--- config.mk ---
export PLATFORM = ihp-sg13g2
export DESIGN_NAME = lcd_bus_ctrl
export DESIGN_NICKNAME = d
export VERILOG_FILES = /design/src/rtl/lcd_bus_pkg.sv /design/src/rtl/lcd_phase_timer.sv /design/src/rtl/lcd_bus_ctrl.sv
export SDC_FILE = /design/constraint.sdc
export NUM_CORES = 1
export LEC_CHECK = 0
export ABC_AREA = 1
export BUFFER_PORTS_ARGS = -buffer_cell sg13g2_buf_2
export CELL_PAD_IN_SITES_DETAIL_PLACEMENT = 1
export CELL_PAD_IN_SITES_GLOBAL_PLACEMENT = 1
export CORE_MARGIN = 18
export CORE_UTILIZATION = 43
export CTS_CLUSTER_DIAMETER = 30
export CTS_CLUSTER_SIZE = 8
export DETAILED_ROUTE_END_ITERATION = 7
export PLACE_DENSITY = 0.77
export SKIP_CTS_REPAIR_TIMING = 1
export SLEW_MARGIN = 20
export SYNTH_ARGS = -nofsm -noshare
export SYNTH_HDL_FRONTEND = slang
export SYNTH_SLANG_ARGS = --single-unit
--- constraint.sdc ---
create_clock -name iCLK -period 2 [get_ports iCLK]
set_clock_uncertainty 0.2 [all_clocks]
set_input_delay 0.2 -clock iCLK [delete_from_list [all_inputs] [get_ports iCLK]]
set_output_delay 0.2 -clock iCLK [all_outputs]
set_load 0.02 [all_outputs]
--- src/rtl/lcd_bus_pkg.sv ---
// Shared types and constants for the HD44780-style LCD bus engine.
// Holds the FSM state encoding, default bus timing and the common panel command codes.
package lcd_bus_pkg;

  typedef enum logic [2:0] {
    ST_IDLE,
    ST_SETUP,
    ST_STROBE,
    ST_HOLD,
    ST_P_SETUP,
    ST_P_STROBE,
    ST_P_HOLD,
    ST_DONE
  } lcd_state_e;

  localparam int DEF_T_AS     = 2;
  localparam int DEF_T_EN     = 16;
  localparam int DEF_T_H      = 2;
  localparam int DEF_POLL_BF  = 1;
  localparam int DEF_POLL_MAX = 1024;

  localparam int LCD_BF_BIT = 7;

  localparam logic [7:0] LCD_CMD_CLEAR        = 8'h01;
  localparam logic [7:0] LCD_CMD_ENTRY        = 8'h06;
  localparam logic [7:0] LCD_CMD_DISPLAY_ON   = 8'h0C;
  localparam logic [7:0] LCD_CMD_FUNC_8BIT_2L = 8'h38;
  localparam logic [7:0] LCD_CMD_DDRAM_LINE2  = 8'hC0;

  function automatic int lcd_max3(input int a, input int b, input int c);
    int m;
    m = (a > b) ? a : b;
    return (m > c) ? m : c;
  endfunction

endpackage

--- src/rtl/lcd_phase_timer.sv ---
// Loadable down-counter with a zero flag that times every bus phase.
// A load of N-1 on phase entry makes the zero flag rise in the phase's last cycle.
module lcd_phase_timer #(
  parameter int CW = 5
) (
  input  logic          iCLK,
  input  logic          iRST,
  input  logic          load_i,
  input  logic [CW-1:0] load_val_i,
  output logic          zero_o
);

  logic [CW-1:0] cnt_q, cnt_d;

  // Saturates at zero so an idle timer never wraps.
  always_comb begin
    cnt_d = cnt_q;
    if (load_i) begin
      cnt_d = load_val_i;
    end else if (cnt_q != '0) begin
      cnt_d = cnt_q - CW'(1);
    end
  end

  always_ff @(posedge iCLK) begin
    if (iRST) begin
      cnt_q <= '0;
    end else begin
      cnt_q <= cnt_d;
    end
  end

  assign zero_o = (cnt_q == '0);

endmodule

--- src/rtl/lcd_bus_ctrl.sv ---
// Single-transaction engine for an HD44780-style 8-bit LCD bus with read-back
// and optional busy-flag polling after every write.
module lcd_bus_ctrl
  import lcd_bus_pkg::*;
#(
  parameter int T_AS     = DEF_T_AS,
  parameter int T_EN     = DEF_T_EN,
  parameter int T_H      = DEF_T_H,
  parameter int POLL_BF  = DEF_POLL_BF,
  parameter int POLL_MAX = DEF_POLL_MAX
) (
  input  logic       iCLK,
  input  logic       iRST,
  input  logic [7:0] iDATA,
  input  logic       iRS,
  input  logic       iRW,
  input  logic       iStart,
  output logic       oDone,
  output logic       oBusy,
  output logic [7:0] oRDATA,
  output logic       oTimeout,
  output logic [7:0] LCD_DATA_O,
  input  logic [7:0] LCD_DATA_I,
  output logic       LCD_DATA_OE,
  output logic       LCD_RW,
  output logic       LCD_RS,
  output logic       LCD_EN
);

  localparam int TMAX = lcd_max3(T_AS, T_EN, T_H);
  localparam int CW   = $clog2(TMAX + 1);
  localparam int PW   = $clog2(POLL_MAX + 1);

  lcd_state_e    state_q, state_d;
  logic          rs_q, rs_d;
  logic          rw_q, rw_d;
  logic          oe_q, oe_d;
  logic [7:0]    dout_q, dout_d;
  logic          host_rd_q, host_rd_d;
  logic [7:0]    rdata_q, rdata_d;
  logic          tmo_q, tmo_d;
  logic [PW-1:0] poll_q, poll_d;
  logic          en_q, en_d;
  logic          busy_q, busy_d;
  logic          done_q, done_d;
  logic          start_prev_q;
  logic          start_blk_q;
  logic          launch;
  logic          tmr_load;
  logic [CW-1:0] tmr_val;
  logic          tmr_zero;

  function automatic logic [CW-1:0] phase_len(input lcd_state_e s);
    case (s)
      ST_SETUP,  ST_P_SETUP:  return CW'(T_AS - 1);
      ST_STROBE, ST_P_STROBE: return CW'(T_EN - 1);
      ST_HOLD,   ST_P_HOLD:   return CW'(T_H - 1);
      default:                return '0;
    endcase
  endfunction

  function automatic logic is_timed(input lcd_state_e s);
    return (s != ST_IDLE) && (s != ST_DONE);
  endfunction

  // A level already high when reset releases stays blocked until it drops.
  assign launch = iStart && !start_prev_q && !start_blk_q;

  always_comb begin
    state_d   = state_q;
    rs_d      = rs_q;
    rw_d      = rw_q;
    oe_d      = oe_q;
    dout_d    = dout_q;
    host_rd_d = host_rd_q;
    rdata_d   = rdata_q;
    tmo_d     = tmo_q;
    poll_d    = poll_q;
    case (state_q)
      ST_IDLE: begin
        if (launch) begin
          state_d   = ST_SETUP;
          rs_d      = iRS;
          rw_d      = iRW;
          oe_d      = !iRW;
          dout_d    = iDATA;
          host_rd_d = iRW;
          tmo_d     = 1'b0;
          poll_d    = '0;
        end
      end
      ST_SETUP: begin
        if (tmr_zero) state_d = ST_STROBE;
      end
      ST_STROBE: begin
        if (tmr_zero) begin
          state_d = ST_HOLD;
          if (host_rd_q) rdata_d = LCD_DATA_I;
        end
      end
      ST_HOLD: begin
        if (tmr_zero) begin
          if (!host_rd_q && (POLL_BF != 0)) begin
            state_d = ST_P_SETUP;
            rs_d    = 1'b0;
            rw_d    = 1'b1;
            oe_d    = 1'b0;
          end else begin
            state_d = ST_DONE;
          end
        end
      end
      ST_P_SETUP: begin
        if (tmr_zero) state_d = ST_P_STROBE;
      end
      ST_P_STROBE: begin
        if (tmr_zero) begin
          state_d = ST_P_HOLD;
          rdata_d = LCD_DATA_I;
        end
      end
      ST_P_HOLD: begin
        if (tmr_zero) begin
          if (!rdata_q[LCD_BF_BIT]) begin
            state_d = ST_DONE;
          end else if ((poll_q + PW'(1)) == PW'(POLL_MAX)) begin
            poll_d  = poll_q + PW'(1);
            tmo_d   = 1'b1;
            state_d = ST_DONE;
          end else begin
            poll_d  = poll_q + PW'(1);
            state_d = ST_P_SETUP;
          end
        end
      end
      ST_DONE: begin
        state_d = ST_IDLE;
        rs_d    = 1'b0;
        rw_d    = 1'b0;
        oe_d    = 1'b0;
        dout_d  = '0;
      end
      default: state_d = ST_IDLE;
    endcase
  end

  // Strobe/busy/done are decoded from the next state so they register in step with it.
  always_comb begin
    en_d     = (state_d == ST_STROBE) || (state_d == ST_P_STROBE);
    busy_d   = (state_d != ST_IDLE);
    done_d   = (state_d == ST_DONE);
    tmr_load = (state_d != state_q) && is_timed(state_d);
    tmr_val  = phase_len(state_d);
  end

  lcd_phase_timer #(
    .CW(CW)
  ) u_timer (
    .iCLK      (iCLK),
    .iRST      (iRST),
    .load_i    (tmr_load),
    .load_val_i(tmr_val),
    .zero_o    (tmr_zero)
  );

  always_ff @(posedge iCLK) begin
    if (iRST) begin
      state_q      <= ST_IDLE;
      rs_q         <= 1'b0;
      rw_q         <= 1'b0;
      oe_q         <= 1'b0;
      dout_q       <= '0;
      host_rd_q    <= 1'b0;
      rdata_q      <= '0;
      tmo_q        <= 1'b0;
      poll_q       <= '0;
      en_q         <= 1'b0;
      busy_q       <= 1'b0;
      done_q       <= 1'b0;
      start_prev_q <= 1'b0;
      start_blk_q  <= iStart;
    end else begin
      state_q      <= state_d;
      rs_q         <= rs_d;
      rw_q         <= rw_d;
      oe_q         <= oe_d;
      dout_q       <= dout_d;
      host_rd_q    <= host_rd_d;
      rdata_q      <= rdata_d;
      tmo_q        <= tmo_d;
      poll_q       <= poll_d;
      en_q         <= en_d;
      busy_q       <= busy_d;
      done_q       <= done_d;
      start_prev_q <= iStart;
      start_blk_q  <= start_blk_q && iStart;
    end
  end

  assign oDone       = done_q;
  assign oBusy       = busy_q;
  assign oRDATA      = rdata_q;
  assign oTimeout    = tmo_q;
  assign LCD_DATA_O  = dout_q;
  assign LCD_DATA_OE = oe_q;
  assign LCD_RW      = rw_q;
  assign LCD_RS      = rs_q;
  assign LCD_EN      = en_q;

endmodule

--- ihp-sg13g2_excerpts/config.mk ---
# From ihp-sg13g2/config.mk (excerpt)
# The design's config.mk overrides what is set with ?=.
export DONT_USE_CELLS += \
sg13g2_lgcp_1 \
sg13g2_sighold \
sg13g2_slgcp_1 \
sg13g2_dfrbp_2
export MIN_ROUTING_LAYER    ?= Metal2
export MAX_ROUTING_LAYER    ?= Metal5
--- ihp-sg13g2_excerpts/tech.lef ---
# From ihp-sg13g2/lef/sg13g2_tech.lef (excerpt)
LAYER Metal1
  TYPE ROUTING ;
  DIRECTION HORIZONTAL ;
  PITCH 0.42 ;
  WIDTH 0.16 ;
END Metal1
LAYER Metal2
  TYPE ROUTING ;
  DIRECTION VERTICAL ;
  PITCH 0.48 ;
  WIDTH 0.20 ;
END Metal2
LAYER Metal3
  TYPE ROUTING ;
  DIRECTION HORIZONTAL ;
  PITCH 0.42 ;
  WIDTH 0.20 ;
END Metal3
LAYER Metal4
  TYPE ROUTING ;
  DIRECTION VERTICAL ;
  PITCH 0.48 ;
  WIDTH 0.20 ;
END Metal4
LAYER Metal5
  TYPE ROUTING ;
  DIRECTION HORIZONTAL ;
  PITCH 0.42 ;
  WIDTH 0.20 ;
END Metal5
# From ihp-sg13g2/lef/sg13g2_stdcell.lef (excerpt)
SITE CoreSite
  CLASS CORE ;
  SIZE 0.48 BY 3.78 ;
END CoreSite
--- ihp-sg13g2_excerpts/setRC.tcl ---
# From ihp-sg13g2/setRC.tcl (excerpt)
# kohm/um and pF/um, for estimates until the routed wires are extracted.
set_layer_rc -layer Metal2 -resistance 2.53519E-03 -capacitance 1.69121E-04
set_layer_rc -layer Metal3 -resistance 1.54329E-03 -capacitance 1.82832E-04
set_layer_rc -layer Metal4 -resistance 6.31424E-04 -capacitance 1.66454E-04
set_layer_rc -layer Metal5 -resistance 6.84051E-04 -capacitance 8.57431E-05
set_wire_rc -signal -resistance 2.07259E-03 -capacitance 1.73072E-04
set_wire_rc -clock -resistance 2.48603E-03 -capacitance 1.44812E-04
--- ihp-sg13g2_excerpts/cells.lib ---
/* Excerpt of the cell library that the flow read, with its values unchanged. It holds, for a
   selection of cell families, the type with the most total area after synthesis of run 1. It also
   covers part of the worst setup path after synthesis of run 1. Delay tables are given for some
   arcs of that path. The other tables are samples, cut to their first index points. Everything else
   is left out. */
/* ihp-sg13g2/lib/sg13g2_stdcell_typ_1p20V_25C.lib */
library (sg13g2_stdcell_typ_1p20V_25C) {
  delay_model : table_lookup;
  capacitive_load_unit (1,pf);
  leakage_power_unit : "1pW";
  time_unit : "1ns";
  voltage_unit : "1V";
  nom_temperature : 25;
  nom_voltage : 1.2;
  operating_conditions (sg13g2_stdcell_typ_1p20V_25C) {
    process : 1;
    temperature : 25;
    voltage : 1.2;
  }
  power_lut_template (POWER_7x7ds1) {
    variable_1 : input_transition_time;
    variable_2 : total_output_net_capacitance;
  }
  lu_table_template (TIMING_DELAY_7x7ds1) {
    variable_1 : input_net_transition;
    variable_2 : total_output_net_capacitance;
  }
  power_lut_template (passive_POWER_7x1ds1) {
    variable_1 : input_transition_time;
  }
  cell (sg13g2_a21oi_1) {
    area : 9.072;
    cell_leakage_power : 114.477;
    pin (Y) {
      direction : "output";
      function : "!((A1*A2)+B1)";
    }
    pin (A1) {
      direction : "input";
      capacitance : 0.00301392;
      rise_capacitance : 0.00298592;
      fall_capacitance : 0.00304192;
    }
    pin (A2) {
      direction : "input";
      capacitance : 0.00304949;
      rise_capacitance : 0.00309582;
      fall_capacitance : 0.00300316;
    }
    pin (B1) {
      direction : "input";
      capacitance : 0.00287829;
      rise_capacitance : 0.0029488;
      fall_capacitance : 0.00280779;
    }
  }
  cell (sg13g2_dfrbpq_1) {
    area : 48.9888;
    cell_leakage_power : 510.516;
    pin (Q) {
      direction : "output";
      function : "IQ";
    }
    pin (CLK) {
      direction : "input";
      capacitance : 0.00276968;
      rise_capacitance : 0.00296935;
      fall_capacitance : 0.00253673;
      internal_power () {
        rise_power (passive_POWER_7x1ds1) {
          index_1 ("0.0186, 0.0966");
          values ( \
            "0.0110468, 0.0106605" \
          );
        }
      }
    }
    pin (D) {
      direction : "input";
      capacitance : 0.00141962;
      rise_capacitance : 0.00140953;
      fall_capacitance : 0.00142972;
    }
    pin (RESET_B) {
      direction : "input";
      capacitance : 0.00508666;
      rise_capacitance : 0.00509659;
      fall_capacitance : 0.00507838;
    }
    ff (IQ,IQN) {
      clear : "RESET_B'";
      clocked_on : "CLK";
      next_state : "D";
    }
  }
  cell (sg13g2_inv_1) {
    area : 5.4432;
    cell_leakage_power : 63.0032;
    pin (Y) {
      direction : "output";
      function : "!(A)";
      timing () {
        related_pin : "A";
        timing_sense : negative_unate;
        timing_type : combinational;
        cell_rise (TIMING_DELAY_7x7ds1) {
          index_1 ("0.0186, 0.0966, 0.174, 0.3294, 0.6408, 1.263, 2.5074");
          index_2 ("0.001, 0.0234, 0.039, 0.0648, 0.108, 0.18, 0.3");
          values ( \
            "0.0205647, 0.0848969, 0.128137, 0.199515, 0.318905, 0.518173, 0.849492", \
            "0.0398334, 0.127379, 0.172342, 0.243951, 0.363448, 0.563548, 0.894211", \
            "0.0494593, 0.16103, 0.211237, 0.285953, 0.405855, 0.604919, 0.93662", \
            "0.06145, 0.213087, 0.276414, 0.363301, 0.491278, 0.693125, 1.02497", \
            "0.0755205, 0.288689, 0.374069, 0.487653, 0.64212, 0.86334, 1.20383", \
            "0.0904964, 0.386189, 0.508826, 0.663145, 0.869187, 1.1435, 1.52963", \
            "0.103076, 0.507299, 0.680755, 0.904929, 1.19043, 1.56201, 2.05537" \
          );
        }
      }
    }
    pin (A) {
      direction : "input";
      capacitance : 0.00286745;
      rise_capacitance : 0.0029192;
      fall_capacitance : 0.00281571;
    }
  }
  cell (sg13g2_nand2_1) {
    area : 7.2576;
    cell_leakage_power : 81.2456;
    pin (Y) {
      direction : "output";
      function : "!(A*B)";
    }
    pin (A) {
      direction : "input";
      capacitance : 0.00288593;
      rise_capacitance : 0.00292764;
      fall_capacitance : 0.00284422;
    }
    pin (B) {
      direction : "input";
      capacitance : 0.00297812;
      rise_capacitance : 0.00309603;
      fall_capacitance : 0.0028602;
    }
  }
  cell (sg13g2_nand4_1) {
    area : 10.8864;
    pin (Y) {
      direction : "output";
      function : "!(A*B*C*D)";
      timing () {
        related_pin : "A";
        timing_sense : negative_unate;
        timing_type : combinational;
        cell_fall (TIMING_DELAY_7x7ds1) {
          index_1 ("0.0186, 0.0966, 0.174, 0.3294, 0.6408, 1.263, 2.5074");
          index_2 ("0.001, 0.0234, 0.039, 0.0648, 0.108, 0.18, 0.3");
          values ( \
            "0.0571422, 0.23621, 0.358715, 0.560983, 0.899797, 1.46363, 2.40448", \
            "0.0832838, 0.269501, 0.392465, 0.595222, 0.934148, 1.49842, 2.43911", \
            "0.101703, 0.302745, 0.426483, 0.629321, 0.968394, 1.53301, 2.47339", \
            "0.128065, 0.362824, 0.492718, 0.69756, 1.03638, 1.60097, 2.54196", \
            "0.166688, 0.458366, 0.607765, 0.829731, 1.17673, 1.74079, 2.68016", \
            "0.222943, 0.598115, 0.783269, 1.04512, 1.43144, 2.02012, 2.9652", \
            "0.306275, 0.798252, 1.03454, 1.36326, 1.83016, 2.50546, 3.51282" \
          );
        }
      }
    }
    pin (A) {
      direction : "input";
      capacitance : 0.00287103;
      rise_capacitance : 0.00290247;
      fall_capacitance : 0.00283958;
    }
    pin (B) {
      direction : "input";
      capacitance : 0.00301034;
      rise_capacitance : 0.00310698;
      fall_capacitance : 0.00291369;
    }
    pin (C) {
      direction : "input";
      capacitance : 0.00302907;
      rise_capacitance : 0.00313842;
      fall_capacitance : 0.00291972;
    }
    pin (D) {
      direction : "input";
      capacitance : 0.00299934;
      rise_capacitance : 0.00312127;
      fall_capacitance : 0.00287742;
    }
  }
  cell (sg13g2_nor2_1) {
    area : 7.2576;
    cell_leakage_power : 82.9235;
    pin (Y) {
      direction : "output";
      function : "!(A+B)";
      internal_power () {
        related_pin : "B";
        rise_power (POWER_7x7ds1) {
          index_1 ("0.0186, 0.0966");
          index_2 ("0.001, 0.0234");
          values ( \
            "0.00214703, 0.00254861", \
            "0.00206685, 0.00230515" \
          );
        }
      }
    }
    pin (A) {
      direction : "input";
      capacitance : 0.00304068;
      rise_capacitance : 0.00301218;
      fall_capacitance : 0.00306918;
    }
    pin (B) {
      direction : "input";
      capacitance : 0.00291906;
      rise_capacitance : 0.00299277;
      fall_capacitance : 0.00284534;
    }
  }
  cell (sg13g2_nor3_1) {
    area : 9.072;
    pin (Y) {
      direction : "output";
      function : "!(A+B+C)";
      timing () {
        related_pin : "C";
        timing_sense : negative_unate;
        timing_type : combinational;
        cell_rise (TIMING_DELAY_7x7ds1) {
          index_1 ("0.0186, 0.0966, 0.174, 0.3294, 0.6408, 1.263, 2.5074");
          index_2 ("0.001, 0.0234, 0.039, 0.0648, 0.108, 0.18, 0.3");
          values ( \
            "0.05497, 0.255903, 0.392517, 0.618077, 0.995398, 1.62475, 2.67217", \
            "0.079928, 0.28532, 0.42247, 0.648649, 1.02742, 1.6559, 2.70405", \
            "0.0963977, 0.315647, 0.452484, 0.678887, 1.0568, 1.68655, 2.73439", \
            "0.11943, 0.375461, 0.516709, 0.74326, 1.12112, 1.75048, 2.79877", \
            "0.152682, 0.473243, 0.633798, 0.873176, 1.25466, 1.88333, 2.93113", \
            "0.200094, 0.611651, 0.809913, 1.09075, 1.50509, 2.14683, 3.19143", \
            "0.268871, 0.802406, 1.05985, 1.41127, 1.91209, 2.6306, 3.7215" \
          );
        }
      }
    }
    pin (A) {
      direction : "input";
      capacitance : 0.00301098;
      rise_capacitance : 0.00297013;
      fall_capacitance : 0.00305182;
    }
    pin (B) {
      direction : "input";
      capacitance : 0.00302226;
      rise_capacitance : 0.00301265;
      fall_capacitance : 0.00303188;
    }
    pin (C) {
      direction : "input";
      capacitance : 0.00289876;
      rise_capacitance : 0.00297618;
      fall_capacitance : 0.00282134;
    }
  }
}
* Use of the excerpt's cells after synthesis of run 1
** Cells by type
- dfrbpq_1 :: count 45, area 2204.5 um^2
- nor2_1 :: count 46, area 333.8 um^2
- nand2_1 :: count 33, area 239.5 um^2
- a21oi_1 :: count 23, area 208.7 um^2
- inv_1 :: count 32, area 174.2 um^2
- nor3_1 :: count 12, area 108.9 um^2
- nand4_1 :: count 3, area 32.7 um^2
- other types (21) :: count 78, area 789.0 um^2
- total :: count 272, area 4091.2 um^2

* Worst setup path after synthesis of run 1, arc by arc
Ideal clock, no wire load.
** Start of the path
- Path kind :: flip-flop to flip-flop
- Clock arrival at the launching flip-flop :: 0.0000 ns
** Arc by arc
- dfrbpq_1 :: arc CLK to Q, transitions rise to fall, input transition 0.0000 ns, fanout 3, load capacitance 0.0137 pF, arc delay 0.1765 ns, output arrival 0.1765 ns
- nor2_2 :: arc A to Y, transitions fall to rise, input transition 0.0510 ns, fanout 4, load capacitance 0.0136 pF, arc delay 0.0885 ns, output arrival 0.2650 ns
- nand4_1 :: arc A to Y, transitions rise to fall, input transition 0.0767 ns, fanout 1, load capacitance 0.0026 pF, arc delay 0.0896 ns, output arrival 0.3546 ns
- buf_2 :: arc A to X, transitions fall to fall, input transition 0.0755 ns, fanout 7, load capacitance 0.0226 pF, arc delay 0.1170 ns, output arrival 0.4716 ns
- nor2_2 :: arc B to Y, transitions fall to rise, input transition 0.0483 ns, fanout 3, load capacitance 0.0122 pF, arc delay 0.0755 ns, output arrival 0.5471 ns
- nand2_1 :: arc A to Y, transitions rise to fall, input transition 0.0721 ns, fanout 1, load capacitance 0.0055 pF, arc delay 0.0672 ns, output arrival 0.6143 ns
- nand2_2 :: arc A to Y, transitions fall to rise, input transition 0.0552 ns, fanout 8, load capacitance 0.0319 pF, arc delay 0.0815 ns, output arrival 0.6958 ns
- inv_4 :: arc A to Y, transitions rise to fall, input transition 0.0941 ns, fanout 4, load capacitance 0.0140 pF, arc delay 0.0434 ns, output arrival 0.7392 ns
- nor2b_2 :: arc A to Y, transitions fall to rise, input transition 0.0295 ns, fanout 3, load capacitance 0.0089 pF, arc delay 0.0574 ns, output arrival 0.7966 ns
- nand2_1 :: arc A to Y, transitions rise to fall, input transition 0.0561 ns, fanout 1, load capacitance 0.0028 pF, arc delay 0.0494 ns, output arrival 0.8461 ns
- inv_1 :: arc A to Y, transitions fall to rise, input transition 0.0358 ns, fanout 3, load capacitance 0.0089 pF, arc delay 0.0493 ns, output arrival 0.8954 ns
- nand2_1 :: arc A to Y, transitions rise to fall, input transition 0.0469 ns, fanout 2, load capacitance 0.0057 pF, arc delay 0.0594 ns, output arrival 0.9548 ns
- nor2_1 :: arc B to Y, transitions fall to rise, input transition 0.0490 ns, fanout 2, load capacitance 0.0060 pF, arc delay 0.0750 ns, output arrival 1.0298 ns
- nor2_1 :: arc B to Y, transitions rise to fall, input transition 0.0728 ns, fanout 1, load capacitance 0.0028 pF, arc delay 0.0423 ns, output arrival 1.0721 ns
- nor3_1 :: arc C to Y, transitions fall to rise, input transition 0.0271 ns, fanout 1, load capacitance 0.0014 pF, arc delay 0.0614 ns, output arrival 1.1335 ns
** At the end point
- Data arrival time :: 1.1335 ns
- Data required time :: 1.6705 ns
- Path slack :: 0.5370 ns

==> Flow_metrics.wiki, run 1 <==
{| class="wikitable"
! Metric !! Value
|-
| Crit end category || flop
|-
| FILL cells || roughly 640
|-
| Number of storage elements in the synthesis netlist || 45
|-
| End point of the critical path || u_timer.cnt_q[2]$_SDFFE_PP0P_
|-
| # Max-Cap Violations || 0
|-
| Area growth, synth to finish || 29.5%
|-
| Clock transition at the register clock pins on the worst setup and hold paths after CTS || 0.05 ns
|-
| Remaining antenna violation count || 0
|-
| Xor and xnor fraction of the mapped netlist area || between 1 and 1.5%
|-
| Compound-gate portion of the synthesized area || 10.7%
|-
| Mean routed wirelength per cell || about 21 µm
|-
| Fraction of layout cells with a size suffix above 1 || 18.3%
|-
| Number of buffers inserted by port buffering || between 40 and 50
|-
| Fin area || around 0.0053 mm²
|-
| Most common library cell in the layout ignoring fill and taps || sg13g2_nor2_1
|-
| Share of Yosys cell area claimed by the top area cell type || ~54%
|-
| End of the worst register-to-register path || u_timer.cnt_q[2]$_SDFFE_PP0P_
|-
| Global-route wire length before repair || approximately 12000 µm
|-
| Clock sinks || 45
|-
| Cells on worst reg2reg path || 13
|-
| Number of distinct library cells after synthesis || 28
|-
| Vias in the first global route || ~2100
|-
| Final period util || about nine tenths
|-
| Post-synth top area cell || sg13g2_dfrbpq_1
|-
| Summed instance area of the synthesized netlist || between 0.004 and 0.005 mm²
|-
| TritonCTS clock tree || built
|-
| Crit path from || u_timer.cnt_q[0]$_SDFFE_PP0P_
|-
| Fraction of the yosys area taken by sequential cells || 53.9%
|-
| Post-synthesis share of cell area spent on and, or, nand and nor gates || between 20 and 30%
|-
| Number of diodes || 0
|-
| Width of the die || 134 µm
|-
| Vias per std cell || around 5
|-
| Crit path launch type || flop
|-
| Area enclosed by the die boundary || 0.0178 mm²
|-
| First-iteration detailed-routing DRC count || 113
|-
| Pin count of the biggest net entering global routing || 9
|-
| Final setup violation count || 0
|-
| Class of the tightest hold or removal check || flop to flop
|-
| Flip-flop and latch area || 0.00220 mm²
|-
| Worst slew slack as a fraction of its limit || 89.9%
|-
| Flip-flop cell with the highest count after synthesis || sg13g2_dfrbpq_1
|-
| Total global-route track usage || under 10%
|-
| Global placer's final weighted congestion || approximately 0.48
|-
| Pwr Density || 498 mW/mm²
|-
| Detailed Routing Iterations Pass 1 || 4
|-
| Share of cell area taken by muxes after synthesis || 0%
|-
| I/O Pins || 44
|-
| Achievable clock frequency || roughly 550 MHz
|-
| Worst-skew pair later-pin latency || roughly 0.23 ns
|-
| Tapcell count || 0
|-
| Via count of the routed design || around 2000
|-
| Total routed wirelength || 8160 µm
|-
| Final Slew Violations || 0
|-
| Required time of the critical path || around 1.9 ns
|-
| Final setup margin || 0.190 ns
|-
| Number of rows in the core area || 25
|-
| Origin of the critical flop-to-flop path || u_timer.cnt_q[0]$_SDFFE_PP0P_
|-
| CTS H-Tree Depth || 3
|-
| Total grt overflow || 0
|-
| Worst voltage drop across the vdd grid || about 4900 µV
|-
| Most frequent cells in the layout || sg13g2_nor2_1 (46), sg13g2_dfrbpq_1 (45), sg13g2_tiehi (45), sg13g2_buf_2 (43), sg13g2_inv_1 (35)
|-
| Arrival time worst endpoint || between 1.5 and 2 ns
|-
| Dominant cells by area after synthesis || sg13g2_dfrbpq_1 (54%), sg13g2_nor2_1 (8.2%), sg13g2_nand2_1 (5.9%), sg13g2_a21oi_1 (5.1%), sg13g2_inv_1 (4.3%)
|-
| Clock Path Buffers || 2
|-
| Result of the run || completed
|-
| Die Ht || approximately 130 µm
|-
| Worst slack, placed || 0.177 ns
|-
| Flop-to-flop setup slack || between 0.15 and 0.2 ns
|-
| Post-placement cell area || just under 0.005 mm²
|-
| Fin Setup TNS || 0 ns
|-
| Root buffer cell || sg13g2_buf_4
|-
| Total area of multi-input combinational cells || ~0.0016 mm²
|-
| Setup CP Type || flop to flop
|-
| Number of antenna violations at the first check in global routing || 0
|-
| Transition time at the pin with the least slew margin || 0.252 ns
|-
| Number of clock buffers inserted by TritonCTS || 9
|-
| Average footprint of a synthesized cell || between 15 and 20 µm²
|-
| Number of hold violations in the final report || 0
|-
| Static Leakage || 230 nW
|-
| Layout net count || between 400 and 500
|-
| Unrepaired setup endpoints after global routing || no
|-
| Starting Density || ~45%
|-
| Minimum clock period || between 1.5 and 2 ns
|-
| Post-DP HPWL || 6040 µm
|-
| Core ar. || around 0.0092 mm²
|-
| Total number of yosys warnings || 1
|-
| Residual DRC count || 0
|-
| Number of max-fanout violations in the final report || 0
|-
| Gate count of the mapped netlist || approximately 270
|-
| Highest net fanout along the worst path || 8
|-
| Combinational family with the most area after synthesis || simple AND/OR/NAND/NOR gates
|}
-- layout make-up --
type | count | area share [%]
clock buffers | 9 | 2.47
clock inverters | 3 | 0.308
inverters | 33 | 3.49
multi-input cells | 185 | 30.8
flip-flops and latches | 45 | 41.6
tie cells | 45 | 6.16
repair buffers | 74 | 15.2
-- flip-flops by register name, indices dropped and copies added, names as in the netlist --
| register | cells |
|---|---|
| u_timer.cnt_q | 5 |
| poll_q | 11 |
| state_q | 3 |
| LCD_EN | 1 |
| oTimeout | 1 |
| start_prev_q | 1 |
| oRDATA | 8 |
| host_rd_q | 1 |
| start_blk_q | 1 |
| LCD_RW | 1 |
| oDone | 1 |
| LCD_DATA_O | 8 |
| oBusy | 1 |
| LCD_RS | 1 |
| LCD_DATA_OE | 1 |
-- routing by layer --
| layer | vias up | wire length (µm) | track usage [%] |
|---|---|---|---|
| Metal4 | 0 | 25 | 0 |
| Metal5 | - | 0 | 0 |
| Metal1 | 1112 | - | - |
| Metal2 | 885 | 5020 | 16.4 |
| Metal3 | 8 | 3120 | 9.50 |
-- per-stage QoR --
stage / hold WS, ns / instances / utilization (%) / total power [mW]
6_report: 0.0884 / 394 / 57.8 / 2.64
5_1_grt: 0.112 / 394 / 57.8 / 2.79
4_1_cts: -0.0644 / 373 / 54.1 / 2.61
3_5_place_dp: 0.0783 / 361 / 52.5 / 2.23
3_3_place_gp: 0.0739 / 361 / 52.5 / 2.21
2_1_floorplan: 0.0588 / 316 / - / 2.01
-- where the power goes --
| part | internal [mW] | switching, mW | total, mW |
|---|---|---|---|
| sequential | 1.41 | 0.0578 | 1.47 |
| combinational | 0.295 | 0.498 | 0.793 |
| clock | 0.170 | 0.205 | 0.375 |
| total | 1.88 | 0.760 | 2.64 |
-- how the worst min path moves through the flow --
stage	startpoint	slack [ns]	cells after the start	end
2_1_floorplan	u_timer.cnt_q[4]$_SDFFE_PP0P_	0.06	2	u_timer.cnt_q[4]$_SDFFE_PP0P_
3_3_place_gp	u_timer.cnt_q[4]$_SDFFE_PP0P_	0.07	2	u_timer.cnt_q[4]$_SDFFE_PP0P_
3_5_place_dp	oRDATA[4]$_SDFFE_PP0P_	0.08	2	oRDATA[4]$_SDFFE_PP0P_
4_1_cts	iRST	-0.06	2	u_timer.cnt_q[3]$_SDFFE_PP0P_
5_1_grt	oRDATA[3]$_SDFFE_PP0P_	0.11	2	oRDATA[3]$_SDFFE_PP0P_
6_report	u_timer.cnt_q[4]$_SDFFE_PP0P_	0.09	2	u_timer.cnt_q[4]$_SDFFE_PP0P_
-- critical path: stages, from the launching register on --
cell and delay (ns):
sg13g2_dfrbpq_1 0.21, sg13g2_nor2_2 0.11, sg13g2_nand3_1 0.17, sg13g2_nor2b_2 0.22
sg13g2_nand2b_1 0.14, sg13g2_nand2_2 0.05, sg13g2_nor2_2 0.05, sg13g2_nand2_1 0.06
sg13g2_nand2_2 0.05, sg13g2_nand3_1 0.09, sg13g2_nand2_2 0.12, sg13g2_nand2_1 0.09
sg13g2_nand2_2 0.06, sg13g2_nor2_1 0.07
-- cells in the mapped netlist, types with 3 or more instances --
cell             instances
sg13g2_a22oi_1           8
sg13g2_nand2b_1          5
sg13g2_a21oi_1          23
sg13g2_nand2_1          33
sg13g2_nor2_1           46
sg13g2_nor2_2            6
sg13g2_nand3_1          12
sg13g2_nand4_1           3
sg13g2_inv_1            32
sg13g2_o21ai_1          11
sg13g2_buf_1             5
sg13g2_dfrbpq_1         45
sg13g2_buf_2             3
sg13g2_nor3_1           12
sg13g2_nand2_2           7
sg13g2_nor2b_2           3
sg13g2_nor2b_1           4
-- cell families after synthesis --
logic type,count (synthesis)
AND/OR/NAND/NOR,137
flip-flops,45
other,1
AO/OA/AOI/OAI,45
buffers and inverters,41
XOR/XNOR,3
Note: power is estimated with default switching activity, not from simulation.
==> run 2: changes to the inputs <==
Settings changed: BUFFER_PORTS_ARGS -buffer_cell sg13g2_buf_2 to default, CORE_UTILIZATION 43 to 48, CTS_CLUSTER_SIZE 8 to 5, DONT_BUFFER_PORTS from default to 1, PLACE_DENSITY 0.77 to 0.78.
==> run 2 against run 1 <==
  * The run now ends with fanout limit unresolved
  * Worst hold slack about the same
  * Global-route usage increased by 0.25 points
  * Critical path depth decreased by 1
  * Total power decreased by 3.2%
  * Cell area decreased by 7.9%
  * Final cell count decreased by 12%
  * Clock power decreased by 1%
  * Routed wire length decreased by 3.6%
  * Die area decreased by 7.7%
  * Critical path type unchanged
==> Flow_metrics.wiki, run 2 (same netlist as run 1, synthesis figures left out) <==
{| class="wikitable"
! Metric !! Value
|-
| Register with the most flip-flops || poll_q
|-
| Highest net fanout along the worst path || 8 (unchanged)
|-
| Layout net count || 368 (-11%)
|-
| FILL cells || 575 (-9.6%)
|-
| Number of max-fanout violations in the final report || 1 (+1)
|-
| Flip-flop and latch area || 0.00220 mm² (unchanged)
|-
| Remaining antenna violation count || 0 (unchanged)
|-
| Arrival time worst endpoint || 1.75 ns (+0.03 ns)
|-
| Worst hold path depth || 2 (unchanged)
|-
| Final setup margin || 0.148 ns (-0.0420 ns)
|-
| Hold Path End || u_timer.cnt_q[4]$_SDFFE_PP0P_
|-
| TritonCTS clock tree || built
|-
| Root buffer cell || sg13g2_buf_4
|-
| Setup CP Type || flop to flop
|-
| Mean routed wirelength per cell || 22.6 µm (+9.2%)
|-
| Fraction of power spent switching nets || 28.9% (+0.061 points)
|-
| Area enclosed by the die boundary || 0.0165 mm² (-7.7%)
|-
| Residual DRC count || 0 (unchanged)
|-
| Width of the die || 128 µm (-3.9%)
|-
| Worst hold path startpoint || u_timer.cnt_q[4]$_SDFFE_PP0P_
|-
| Pin count of the biggest net entering global routing || 23 (+14)
|-
| Total grt overflow || 0 (unchanged)
|-
| Violations in the final reports || fanout limit
|-
| Total routed wirelength || 7870 µm (-3.6%)
|-
| Global placer's final weighted congestion || 0.490 (+1.1%)
|-
| Number of clock buffers inserted by TritonCTS || 9 (unchanged)
|-
| Number of buffers inserted by port buffering || 0 (-100%)
|-
| Required time of the critical path || 1.90 ns (about the same)
|-
| Final period util || 92.6% (+2.1 points)
|-
| Starting Density || 49.2% (+4.5 points)
|-
| Total global-route track usage || 6.50% (+0.25 points)
|-
| Result of the run || finished with violations
|-
| Total area of multi-input combinational cells || 0.00163 mm² (unchanged)
|-
| Vias in the first global route || 1871 (-10%)
|-
| Post-placement cell area || 0.00441 mm² (-8.4%)
|-
| Clock Path Buffers || 2 (unchanged)
|-
| Clock sinks || 45 (unchanged)
|-
| I/O Pins || 44 (unchanged)
|-
| Most common library cell in the layout ignoring fill and taps || sg13g2_nor2_1
|-
| Area growth, synth to finish || 19.2%
|-
| Die Ht || 128 µm (-3.9%)
|-
| Hold Slack || 0.0880 ns (-0.000328 ns)
|-
| Largest register FFs || 11 (unchanged)
|-
| Clock transition at the register clock pins on the worst setup and hold paths after CTS || 0.05 ns (about the same)
|-
| Post-DP HPWL || 5780 µm (-4.2%)
|-
| Flop-to-flop setup slack || 0.15 ns (-0.04 ns)
|-
| Share of total power in sequential cells || 60.0% (+4.3 points)
|-
| Clock power frac || 14.5% (+0.3 points)
|-
| Transition time at the pin with the least slew margin || 0.451 ns (+0.199 ns)
|-
| Minimum clock period || 1.85 ns (+0.0420 ns)
|-
| CTS H-Tree Depth || 3 (unchanged)
|-
| Number of rows in the core area || 24 (-4.0%)
|-
| Number of antenna violations at the first check in global routing || 0 (unchanged)
|-
| Worst voltage drop across the vdd grid || 3650 µV (-25%)
|-
| Crit end category || flop
|-
| Final standard cell utilization of the core || 58.7% (+0.84 points)
|-
| Static Leakage || 199 nW (-13%)
|-
| Total power || 2.55 mW (-3.2%)
|-
| Cells on worst reg2reg path || 12 (-1)
|-
| Origin of the critical flop-to-flop path || u_timer.cnt_q[0]$_SDFFE_PP0P_
|-
| Via count of the routed design || 1902 (-5.1%)
|-
| Vias per std cell || 5.47 (+7.4%)
|-
| Final setup violation count || 0 (unchanged)
|-
| Non-filler instance count after layout || 348 (-12%)
|-
| # Max-Cap Violations || 0 (unchanged)
|-
| Fraction of layout cells with a size suffix above 1 || 8.05% (-10 points)
|-
| Total net switching power || 738 µW (-3.0%)
|-
| Achievable clock frequency || 540 MHz (-2.3%)
|-
| Tapcell count || 0 (unchanged)
|-
| Cell total after placement || 316 (-12%)
|-
| Worst slew slack as a fraction of its limit || 82.0% (-7.9 points)
|-
| Worst slack, placed || 0.191 ns (+0.0140 ns)
|-
| End of the worst register-to-register path || u_timer.cnt_q[2]$_SDFFE_PP0P_
|-
| First-iteration detailed-routing DRC count || 84 (-26%)
|-
| Number of diodes || 0 (unchanged)
|-
| Core ar. || 0.00832 mm² (-9.2%)
|-
| Final Slew Violations || 0 (unchanged)
|-
| Global-route wire length before repair || 11700 µm (-4.6%)
|-
| Most frequent cells in the layout || sg13g2_nor2_1 (46), sg13g2_dfrbpq_1 (45), sg13g2_tiehi (45), sg13g2_inv_1 (35), sg13g2_nand2_1 (33)
|-
| Worst-skew pair later-pin latency || 0.23 ns (about the same)
|-
| Class of the tightest hold or removal check || flop to flop
|-
| Pwr Density || 523 mW/mm² (+5.1%)
|-
| Fin Setup TNS || 0 ns (unchanged)
|-
| Fin area || 0.00488 mm² (-7.9%)
|-
| Combinational cell fraction of total power || 25.5% (-4.6 points)
|-
| Crit path launch type || flop
|-
| Internal power summed over all cells || 1.82 mW (-3.3%)
|-
| Number of hold violations in the final report || 0 (unchanged)
|-
| Detailed Routing Iterations Pass 1 || 4 (unchanged)
|}
[run 2: changes by cell type in the layout (fill, tap and decap cells not counted), sizes merged]
| cell | previous run | this run |
|---|---|---|
| buf | 63 | 17 |
[run 2: worst max-delay path by stage]
stage	from	slack [ns]	cells past startpoint	end
detailed placement	u_timer.cnt_q[0]$_SDFFE_PP0P_	0.19	9	oRDATA[3]$_SDFFE_PP0P_
CTS	u_timer.cnt_q[0]$_SDFFE_PP0P_	0.16	9	oRDATA[3]$_SDFFE_PP0P_
floorplan	u_timer.cnt_q[0]$_SDFFE_PP0P_	0.54	14	poll_q[7]$_SDFFE_PP0P_
finish	u_timer.cnt_q[0]$_SDFFE_PP0P_	0.15	12	u_timer.cnt_q[2]$_SDFFE_PP0P_
global placement	u_timer.cnt_q[0]$_SDFFE_PP0P_	0.29	9	oRDATA[3]$_SDFFE_PP0P_
global route	u_timer.cnt_q[0]$_SDFFE_PP0P_	-0.00009	12	u_timer.cnt_q[2]$_SDFFE_PP0P_
[run 2: critical path: stages, from the launching register on]
cell	delay [ns]
sg13g2_dfrbpq_1	0.21
sg13g2_nor2_2	0.10
sg13g2_nand3_1	0.17
sg13g2_nor2b_2	0.23
sg13g2_nand2_1	0.14
sg13g2_and2_2	0.15
sg13g2_nand3_1	0.06
sg13g2_nor2_2	0.05
sg13g2_nor2_2	0.09
sg13g2_nand2_2	0.10
sg13g2_nand2_1	0.07
sg13g2_nand2_2	0.07
sg13g2_nor2_1	0.09
[run 2: per-layer routing]
layer / vias up / global-route usage, % / wire length [µm]
Metal1: 1021 / - / -
Metal2: 858 / 16.9 / 4580
Metal3: 23 / 9.94 / 3220
Metal4: 0 / 0 / 81
Metal5: - / 0 / 0
[run 2: power by group through the flow]
stage | Combinational [mW] | Sequential (mW) | Clock, mW
6_report | 0.651 | 1.53 | 0.371
5_1_grt | 0.731 | 1.55 | 0.407
4_1_cts | 0.612 | 1.54 | 0.380
3_5_place_dp | 0.608 | 1.55 | 0
3_3_place_gp | 0.592 | 1.55 | 0
2_1_floorplan | 0.488 | 1.52 | 0
[run 2: final cells by class]
class / instances / area share (%)
Clock buffer: 9 / 2.68
Inverter: 33 / 3.79
Sequential cell: 45 / 45.2
Tie cell: 45 / 6.69
Timing Repair Buffer: 28 / 7.88
Clock inverter: 3 / 0.335
Multi-Input combinational cell: 185 / 33.4
==> run 3: changes to the inputs <==
Settings changed: MAX_ROUTING_LAYER from default to Metal4.
==> run 3 against run 2 <==
  * The flow still finishes with violations (fanout limit)
  * Sequential power about the same
  * Critical path depth unchanged
  * Maximum frequency down 0.13%
  * Non-clock buffer count unchanged
  * Via count is 2.0% lower
  * Flip-flop and latch count unchanged
  * Clock-buffer cell count stayed put
  * First-iteration DRC count decreased by 18%
  * Cell area unchanged
  * Register-to-register slack hardly changed
  * Global-route usage rose by 2.6 points
  * Critical path type unchanged
  * Largest cell class unchanged
==> Flow_metrics.wiki, run 3 (same netlist as run 1, synthesis figures left out) <==
{| class="wikitable"
! Metric !! Value
|-
| Clock transition at the register clock pins on the worst setup and hold paths after CTS || 0.05 ns (about the same)
|-
| Highest net fanout along the worst path || 8 (unchanged)
|-
| Worst slew slack as a fraction of its limit || 82.3% (+0.33 points)
|-
| Fin area || 0.00488 mm² (unchanged)
|-
| Tapcell count || 0 (unchanged)
|-
| Final setup violation count || 0 (unchanged)
|-
| Post-placement cell area || 0.00441 mm² (unchanged)
|-
| Detailed Routing Iterations Pass 1 || 4 (unchanged)
|-
| Number of max-fanout violations in the final report || 1 (unchanged)
|-
| Flip-flop and latch area || 0.00220 mm² (unchanged)
|-
| Root buffer cell || sg13g2_buf_4
|-
| Number of diodes || 0 (unchanged)
|-
| Result of the run || finished with violations
|-
| Die Ht || 128 µm (unchanged)
|-
| Clock Path Buffers || 2 (unchanged)
|-
| Number of clock buffers inserted by TritonCTS || 9 (unchanged)
|-
| Vias per std cell || 5.36 (-2.0%)
|-
| Final period util || 92.7% (+0.12 points)
|-
| Total grt overflow || 0 (unchanged)
|-
| Post-DP HPWL || 5780 µm (unchanged)
|-
| Number of rows in the core area || 24 (unchanged)
|-
| Achievable clock frequency || 539 MHz (-0.13%)
|-
| Arrival time worst endpoint || 1.76 ns (about the same)
|-
| Minimum clock period || 1.85 ns (+0.00239 ns)
|-
| Worst-skew pair later-pin latency || 0.23 ns (about the same)
|-
| Top routing layer used || Metal4
|-
| Final standard cell utilization of the core || 58.7% (unchanged)
|-
| Starting Density || 49.2% (unchanged)
|-
| Class of the tightest hold or removal check || flop to flop
|-
| Residual DRC count || 0 (unchanged)
|-
| Area growth, synth to finish || 19.2% (unchanged)
|-
| Via count of the routed design || 1864 (-2.0%)
|-
| Flop-to-flop setup slack || 0.15 ns (about the same)
|-
| Final Slew Violations || 0 (unchanged)
|-
| Largest register FFs || 11 (unchanged)
|-
| FILL cells || 575 (unchanged)
|-
| Total area of multi-input combinational cells || 0.00163 mm² (unchanged)
|-
| Fraction of layout cells with a size suffix above 1 || 8.05% (unchanged)
|-
| Metal2 layer wirelength in the final routing || 4630 µm (+1.0%)
|-
| Static Leakage || 199 nW (unchanged)
|-
| Setup CP Type || flop to flop
|-
| Required time of the critical path || 1.90 ns (about the same)
|-
| Width of the die || 128 µm (unchanged)
|-
| Detailed-routed wire length on Metal3 || 3190 µm (-0.68%)
|-
| CTS H-Tree Depth || 3 (unchanged)
|-
| Total routed wirelength || 7870 µm (about the same)
|-
| Register with the most flip-flops || poll_q
|-
| Total global-route track usage || 9.05% (+2.6 points)
|-
| # Max-Cap Violations || 0 (unchanged)
|-
| Pin count of the biggest net entering global routing || 23 (unchanged)
|-
| Pwr Density || 524 mW/mm² (+0.16%)
|-
| Global-route wire length before repair || 11800 µm (+0.38%)
|-
| Remaining antenna violation count || 0 (unchanged)
|-
| Number of hold violations in the final report || 0 (unchanged)
|-
| Number of buffers inserted by port buffering || 0 (unchanged)
|-
| Routed Metal4 length || 49 µm (-40%)
|-
| Area enclosed by the die boundary || 0.0165 mm² (unchanged)
|-
| Transition time at the pin with the least slew margin || 0.443 ns (-0.00825 ns)
|-
| Number of antenna violations at the first check in global routing || 0 (unchanged)
|-
| Crit end category || flop
|-
| I/O Pins || 44 (unchanged)
|-
| Core ar. || 0.00832 mm² (unchanged)
|-
| Layout net count || 368 (unchanged)
|-
| Global placer's final weighted congestion || 0.611 (+25%)
|-
| Most common library cell in the layout ignoring fill and taps || sg13g2_nor2_1
|-
| Mean routed wirelength per cell || 22.6 µm (about the same)
|-
| Most frequent cells in the layout || sg13g2_nor2_1 (46), sg13g2_dfrbpq_1 (45), sg13g2_tiehi (45), sg13g2_inv_1 (35), sg13g2_nand2_1 (33)
|-
| Violations in the final reports || fanout limit
|-
| Worst voltage drop across the vdd grid || 3640 µV (-0.31%)
|-
| First-iteration detailed-routing DRC count || 69 (-18%)
|-
| Crit path launch type || flop
|-
| Vias in the first global route || 1887 (+0.86%)
|-
| Clock sinks || 45 (unchanged)
|-
| TritonCTS clock tree || built
|}
-- run 3: power by group --
part	switching, mW	internal, mW	total, mW
Clock	0.202	0.170	0.372
Combinational	0.421	0.233	0.654
Sequential	0.118	1.41	1.53
Total	0.742	1.82	2.56
-- run 3: path summary, 6_finish.rpt --
check / startpoint / to / cells past startpoint
setup reg to reg: u_timer.cnt_q[0]$_SDFFE_PP0P_ / u_timer.cnt_q[2]$_SDFFE_PP0P_ / 12
setup / recovery: u_timer.cnt_q[0]$_SDFFE_PP0P_ / u_timer.cnt_q[2]$_SDFFE_PP0P_ / 12
hold / removal: u_timer.cnt_q[4]$_SDFFE_PP0P_ / u_timer.cnt_q[4]$_SDFFE_PP0P_ / 2
hold reg to reg: u_timer.cnt_q[4]$_SDFFE_PP0P_ / u_timer.cnt_q[4]$_SDFFE_PP0P_ / 2
-- run 3: worst max-delay path, cell delays in order, from the launching register on --
cell,delay [ns]
sg13g2_dfrbpq_1,0.21
sg13g2_nor2_2,0.10
sg13g2_nand3_1,0.17
sg13g2_nor2b_2,0.23
sg13g2_nand2_1,0.13
sg13g2_and2_2,0.14
sg13g2_nand3_1,0.06
sg13g2_nor2_2,0.05
sg13g2_nor2_2,0.09
sg13g2_nand2_2,0.10
sg13g2_nand2_1,0.07
sg13g2_nand2_2,0.07
sg13g2_nor2_1,0.09
-- run 3: layout make-up --
class,instances,share of cell area (%)
clock buffer,9,2.68
clock inverter,3,0.335
inverter,33,3.79
multi-input combinational,185,33.4
sequential,45,45.2
tie,45,6.69
timing repair buffer,28,7.88
-- run 3: metrics by stage --
step	worst slack [ns]	hold WS, ns	power, mW	cells	setup TNS (ns)
6_report	0.146	0.0890	2.56	348	0
5_1_grt	-0.0000897	0.111	2.69	348	-0.0000897
4_1_cts	0.163	-0.184	2.53	328	0
3_5_place_dp	0.191	0.0692	2.16	316	0
3_3_place_gp	0.285	0.0713	2.14	316	0
2_1_floorplan	0.537	0.0588	2.01	316	0
-- run 3: layer usage --
metal | track usage (%) | vias up
Metal1 | - | 1019
Metal2 | 16.9 | 832
Metal3 | 9.94 | 13
Metal4 | 0 | 0
Metal5 | - | -
